File: src/rtl/ifid_skid_reg.sv
// IF/ID stage register with a 2-entry skid buffer (main + skid) and decode-field slicing.
// Optional IFID_PERF_CNT_EN adds saturating stall_cnt/flush_cnt outputs.
module ifid_skid_reg #(
    parameter int n = 32,
    parameter int i = n / 2
) (
    input  logic         clk,
    input  logic         reset,
    input  logic         flush,
    input  logic         if_valid,
    output logic         if_ready,
    input  logic [n-1:0] if_instr,
    input  logic [n-1:0] if_pcplus4,
    output logic         id_valid,
    input  logic         id_ready,
    output logic [n-1:0] id_instr,
    output logic [n-1:0] id_pcplus4,
    output logic [5:0]   id_op,
    output logic [4:0]   id_rs,
    output logic [4:0]   id_rt,
    output logic [4:0]   id_rd,
    output logic [4:0]   id_shamt,
    output logic [5:0]   id_funct,
`ifdef IFID_PERF_CNT_EN
    output logic [31:0]  stall_cnt,
    output logic [31:0]  flush_cnt,
`endif
    output logic [i-1:0] id_imm
);

    // State bits double as the entry valids: bit0 = main valid, bit1 = skid valid.
    typedef enum logic [1:0] {
        EMPTY = 2'b00,
        ONE   = 2'b01,
        FULL  = 2'b11
    } state_t;

    state_t       state, next_state;
    logic         accept, consume;
    logic         load_main, load_skid, move_skid;
    logic [n-1:0] skid_instr, skid_pcplus4;

    assign accept   = if_valid & if_ready;
    assign consume  = id_valid & id_ready;
    assign id_valid = state[0];

    always_comb begin
        next_state = state;
        load_main  = 1'b0;
        load_skid  = 1'b0;
        move_skid  = 1'b0;
        if (flush) begin
            next_state = EMPTY;
        end else begin
            case (state)
                EMPTY: begin
                    if (accept) begin
                        next_state = ONE;
                        load_main  = 1'b1;
                    end
                end
                ONE: begin
                    if (accept && !consume) begin
                        next_state = FULL;
                        load_skid  = 1'b1;
                    end else if (!accept && consume) begin
                        next_state = EMPTY;
                    end else if (accept && consume) begin
                        load_main = 1'b1;
                    end
                end
                FULL: begin
                    if (consume) begin
                        next_state = ONE;
                        move_skid  = 1'b1;
                    end
                end
                default: next_state = EMPTY;
            endcase
        end
    end

    always_ff @(posedge clk or posedge reset) begin
        if (reset) begin
            state    <= EMPTY;
            if_ready <= 1'b1;
        end else begin
            state    <= next_state;
            if_ready <= (next_state != FULL);
        end
    end

    // Payloads only move on accept or skid drain; flush leaves stale data behind id_valid=0.
    always_ff @(posedge clk or posedge reset) begin
        if (reset) begin
            id_instr     <= '0;
            id_pcplus4   <= '0;
            skid_instr   <= '0;
            skid_pcplus4 <= '0;
        end else begin
            if (load_main) begin
                id_instr   <= if_instr;
                id_pcplus4 <= if_pcplus4;
            end else if (move_skid) begin
                id_instr   <= skid_instr;
                id_pcplus4 <= skid_pcplus4;
            end
            if (load_skid) begin
                skid_instr   <= if_instr;
                skid_pcplus4 <= if_pcplus4;
            end
        end
    end

    assign id_op    = id_instr[31:26];
    assign id_rs    = id_instr[25:21];
    assign id_rt    = id_instr[20:16];
    assign id_rd    = id_instr[15:11];
    assign id_shamt = id_instr[10:6];
    assign id_funct = id_instr[5:0];
    assign id_imm   = id_instr[i-1:0];

`ifdef IFID_PERF_CNT_EN
    function automatic logic [31:0] sat_inc(input logic [31:0] v);
        return (v == 32'hFFFF_FFFF) ? v : v + 32'd1;
    endfunction

    always_ff @(posedge clk or posedge reset) begin
        if (reset) begin
            stall_cnt <= '0;
            flush_cnt <= '0;
        end else begin
            if (if_valid && !if_ready) stall_cnt <= sat_inc(stall_cnt);
            if (flush)                 flush_cnt <= sat_inc(flush_cnt);
        end
    end
`endif

endmodule

File: config.mk
export PLATFORM = ihp-sg13g2
export DESIGN_NAME = ifid_skid_reg
export DESIGN_NICKNAME = d
export VERILOG_FILES = /design/src/rtl/ifid_skid_reg.sv
export SDC_FILE = /design/constraint.sdc
export NUM_CORES = 1
export LEC_CHECK = 0
export BUFFER_PORTS_ARGS = -buffer_cell sg13g2_buf_2
export CAP_MARGIN = 10
export CORE_MARGIN = 25
export CORE_UTILIZATION = 57
export CTS_CLUSTER_DIAMETER = 100
export DETAILED_ROUTE_END_ITERATION = 16
export PLACE_DENSITY_LB_ADDON = 0.3
export SYNTH_ARGS = -nofsm -noshare
export SYNTH_HDL_FRONTEND = slang
export SYNTH_SLANG_ARGS = --single-unit
File: constraint.sdc
create_clock -name clk -period 6 [get_ports clk]
set_clock_uncertainty 0.1 [all_clocks]
set_input_delay 1.2 -clock clk [delete_from_list [all_inputs] [get_ports clk]]
set_output_delay 1.2 -clock clk [all_outputs]
set_load 0.01 [all_outputs]
==> results.md <==
* P_int at between 2 and 3 mW
* Most frequent cell after synthesis: mux2_1
* Post-synthesis mux area share at 0.313
* # setup viols final at 0
* GR Util All Layers at 0.0786
* Root Buffer: buf_8
* Cells after Synth at between 400 and 500
* Post-DP HPWL at 16.5 mm
* Vias in the first global route at ~4200
* Synth-to-Final Area Change at 22.1%
* ANT nets after route at 0
* Via-per-instance ratio at approximately 6.0
* RSZ-0062 raised after global routing: false
* NetSw at between 0.6 and 0.7 mW
* Die area at 36000 µm²
* Mean Syn Cell Area at 27.2 µm²
* Multi-input gate area at 3650 µm²
* Xor and xnor area share after synthesis at 0
* Synth cell count leaders: 187 x mux2_1, 131 x dfrbpq_1, 48 x buf_1
* Clock sink count at between 100 and 150
* Comb power frac at 0.170
* Hold-fix buffers, CTS at 0
* Yosys warning count at 1
* DRC viols at 0
* Slew Limit Fails at 0
* Sequential power share at 0.498
* N_taps at 0
* WL per Instance at 33.9 µm
* Leak pwr at ~470 nW
* Most used cell, CP: buf_1
* Initial antenna violation count at 0
* Synth Cell Area at between 10000 and 15000 µm²
* Cell variety after synth at 16
* Post-layout min period at 2.86 ns
* Top post-synthesis cells by area: dfrbpq_1 58%, mux2_1 30%, buf_16 4.9%
* Syn Nets at approximately 480
* Max FO, Critical Path at 8
* Final net count at slightly below 700
* Filler cells at about 730
* Setup TNS at 0 ns
* Startpoint types: input pin
* Post-synth top area share at 0.576
* Compound-Gate Fraction of Synth Area at 0.00325
* Fin util at 0.719
* Worst-Margin Slew at between 0.4 and 0.5 ns
* Setup WS post-layout at 3.14 ns
* Main combinational cell family by area after synthesis: multiplexers
* HP Start: id_pcplus4[27]$_DFFE_PP0P_
* Die Wd at roughly 190 µm
* Leading area contributor after synthesis: dfrbpq_1
* Worst EP required at 6.14 ns
* PD cells at around 240 nW/µm²
* Post-CTS setup buffers at 0
* Final WL at 21.1 mm
* Antenna diodes at 0
* Failing checks: max-fanout violations
* FMAX at 350 MHz
* Largest net degree at the start of global routing at 17
* Num CTS Buffers at ~50
* Tcrit/Tclk final at 0.477
* Register area at around 6400 µm²
* Sequential area share after synthesis at 0.576
* Critical path origin: if_valid
* Post-Place Setup Slack at roughly 2.8 ns
* Routed vias at approximately 3700
* Max stage delay on crit path at around 0.30 ns
* Status: finished with violations
* Clock power share at 0.333
* Critical-path cell list: buf_2 > nand2b_1 > nor4_2 > buf_1 > buf_1 > buf_1 > buf_1 > mux2_1 > mux2_1
* Top_reg_cell synth: dfrbpq_1
* GP Congestion at 0.592
* Initial Util at 0.589
* Hold crit path type: reg -> reg
* Buf/Inv on CP at 5
* Reg clk slew, reported paths at around 0.02 ns
* Slew headroom at 0.815
* GRT overflow at 0
* CP Capture Type: flop
* Final Hold Viols at 0
* Hold Slack at between 0.2 and 0.25 ns
* Site Rows at 36
* VDD IR max at approximately 2.2 mV
* Max-fanout violation count at 1
* Dpl cells at between 500 and 600
* H-tree levels at 5
* Critical path arrival at around 3.0 ns
* DR iter-0 viols at ~190
* Max_cap viols at 0
* Die Y at around 190 µm
* Crit Path Class: in -> reg
* Family with the most delay on the worst path: buffers and inverters
* Share of cells above drive strength 1 at 0.388
* First-pass GRT wire length at approximately 32 mm
* Reg2reg start: if_ready$_DFF_PP1_
* CTS tree: built
* Final std cells w/o fill at 623
* Switching Fraction at 0.196
* CTS max path bufs at 3
* Skew-Pair Late Insertion Delay at 0.36 ns
* Flops & latches, synth at approximately 130
* Slowest cell on the critical path: nor4_2
* Pre-antenna DRT Iters at 4
* IO buf count at roughly 180
* Resized Gates After CTS at 0
* Simple-Gate Fraction of Synth Area at 0.0112
* I/O pin cnt at between 150 and 200
* Core ar. at ~19000 µm²
==> layout by cell type (no fill, tap or decap) <==
master	n
o21ai_1	2
nor2b_1	1
mux2_2	5
a21oi_1	2
dfrbpq_1	131
inv_1	8
buf_1	48
nor2b_2	3
buf_8	33
nand2b_2	1
nor4_2	2
buf_2	182
nand2b_1	1
mux2_1	187
nand4_1	1
buf_16	16
==> power by group through the flow <==
stage	Clock [mW]	Sequential, mW	Combinational, mW
floorplan	0	1.66	0.324
global placement	0	1.65	0.566
detailed placement	0	1.65	0.577
CTS	1.11	1.65	0.579
global route	1.16	1.67	0.612
finish	1.10	1.65	0.563
==> logic make-up after synthesis <==
logic type             count (synthesis)
AND/OR/NAND/NOR                        9
flip-flops                           131
multiplexers                         192
AO/OA/AOI/OAI                          4
buffers and inverters                 74
==> sequential cells by signal, indices dropped and copies added (netlist names) <==
name          flops
id_instr         32
id_pcplus4       32
skid_instr       32
skid_pcplus4     32
state             2
if_ready          1
==> through the flow <==
step | instance area (µm²) | power (mW)
after floorplan | 11100 | 1.99
after global placement | 12100 | 2.21
after detailed placement | 12100 | 2.23
after CTS | 13600 | 3.34
after global routing | 13600 | 3.44
final | 13600 | 3.31
==> layer usage <==
layer	up-vias	wire [µm]	share of wire	track usage
Metal1	1935	-	-	-
Metal2	1755	11200	0.53	0.190
Metal3	22	9730	0.46	0.130
Metal4	5	186	0.0088	0.00135
Metal5	-	12	0.00057	0
==> layout make-up <==
cell class              count  share of cell area
clock buffers              49               0.110
clock inverters             3             0.00120
inverters                   5             0.00200
multi-input cells         205               0.268
flip-flops and latches    131               0.471
repair buffers            230               0.147
==> worst paths after layout <==
path	slack (ns)	to	depth (start not counted)
max in group asynchronous	3.82	id_instr[2]$_DFFE_PP0P_	6
min reg2reg	0.21	id_pcplus4[27]$_DFFE_PP0P_	1
min	0.21	id_pcplus4[27]$_DFFE_PP0P_	1
max	3.14	id_pcplus4[26]$_DFFE_PP0P_	9
max reg2reg	3.81	id_pcplus4[26]$_DFFE_PP0P_	8
min in group asynchronous	1.08	id_instr[31]$_DFFE_PP0P_	2
No activity file was read; power rests on OpenSTA's default activity.
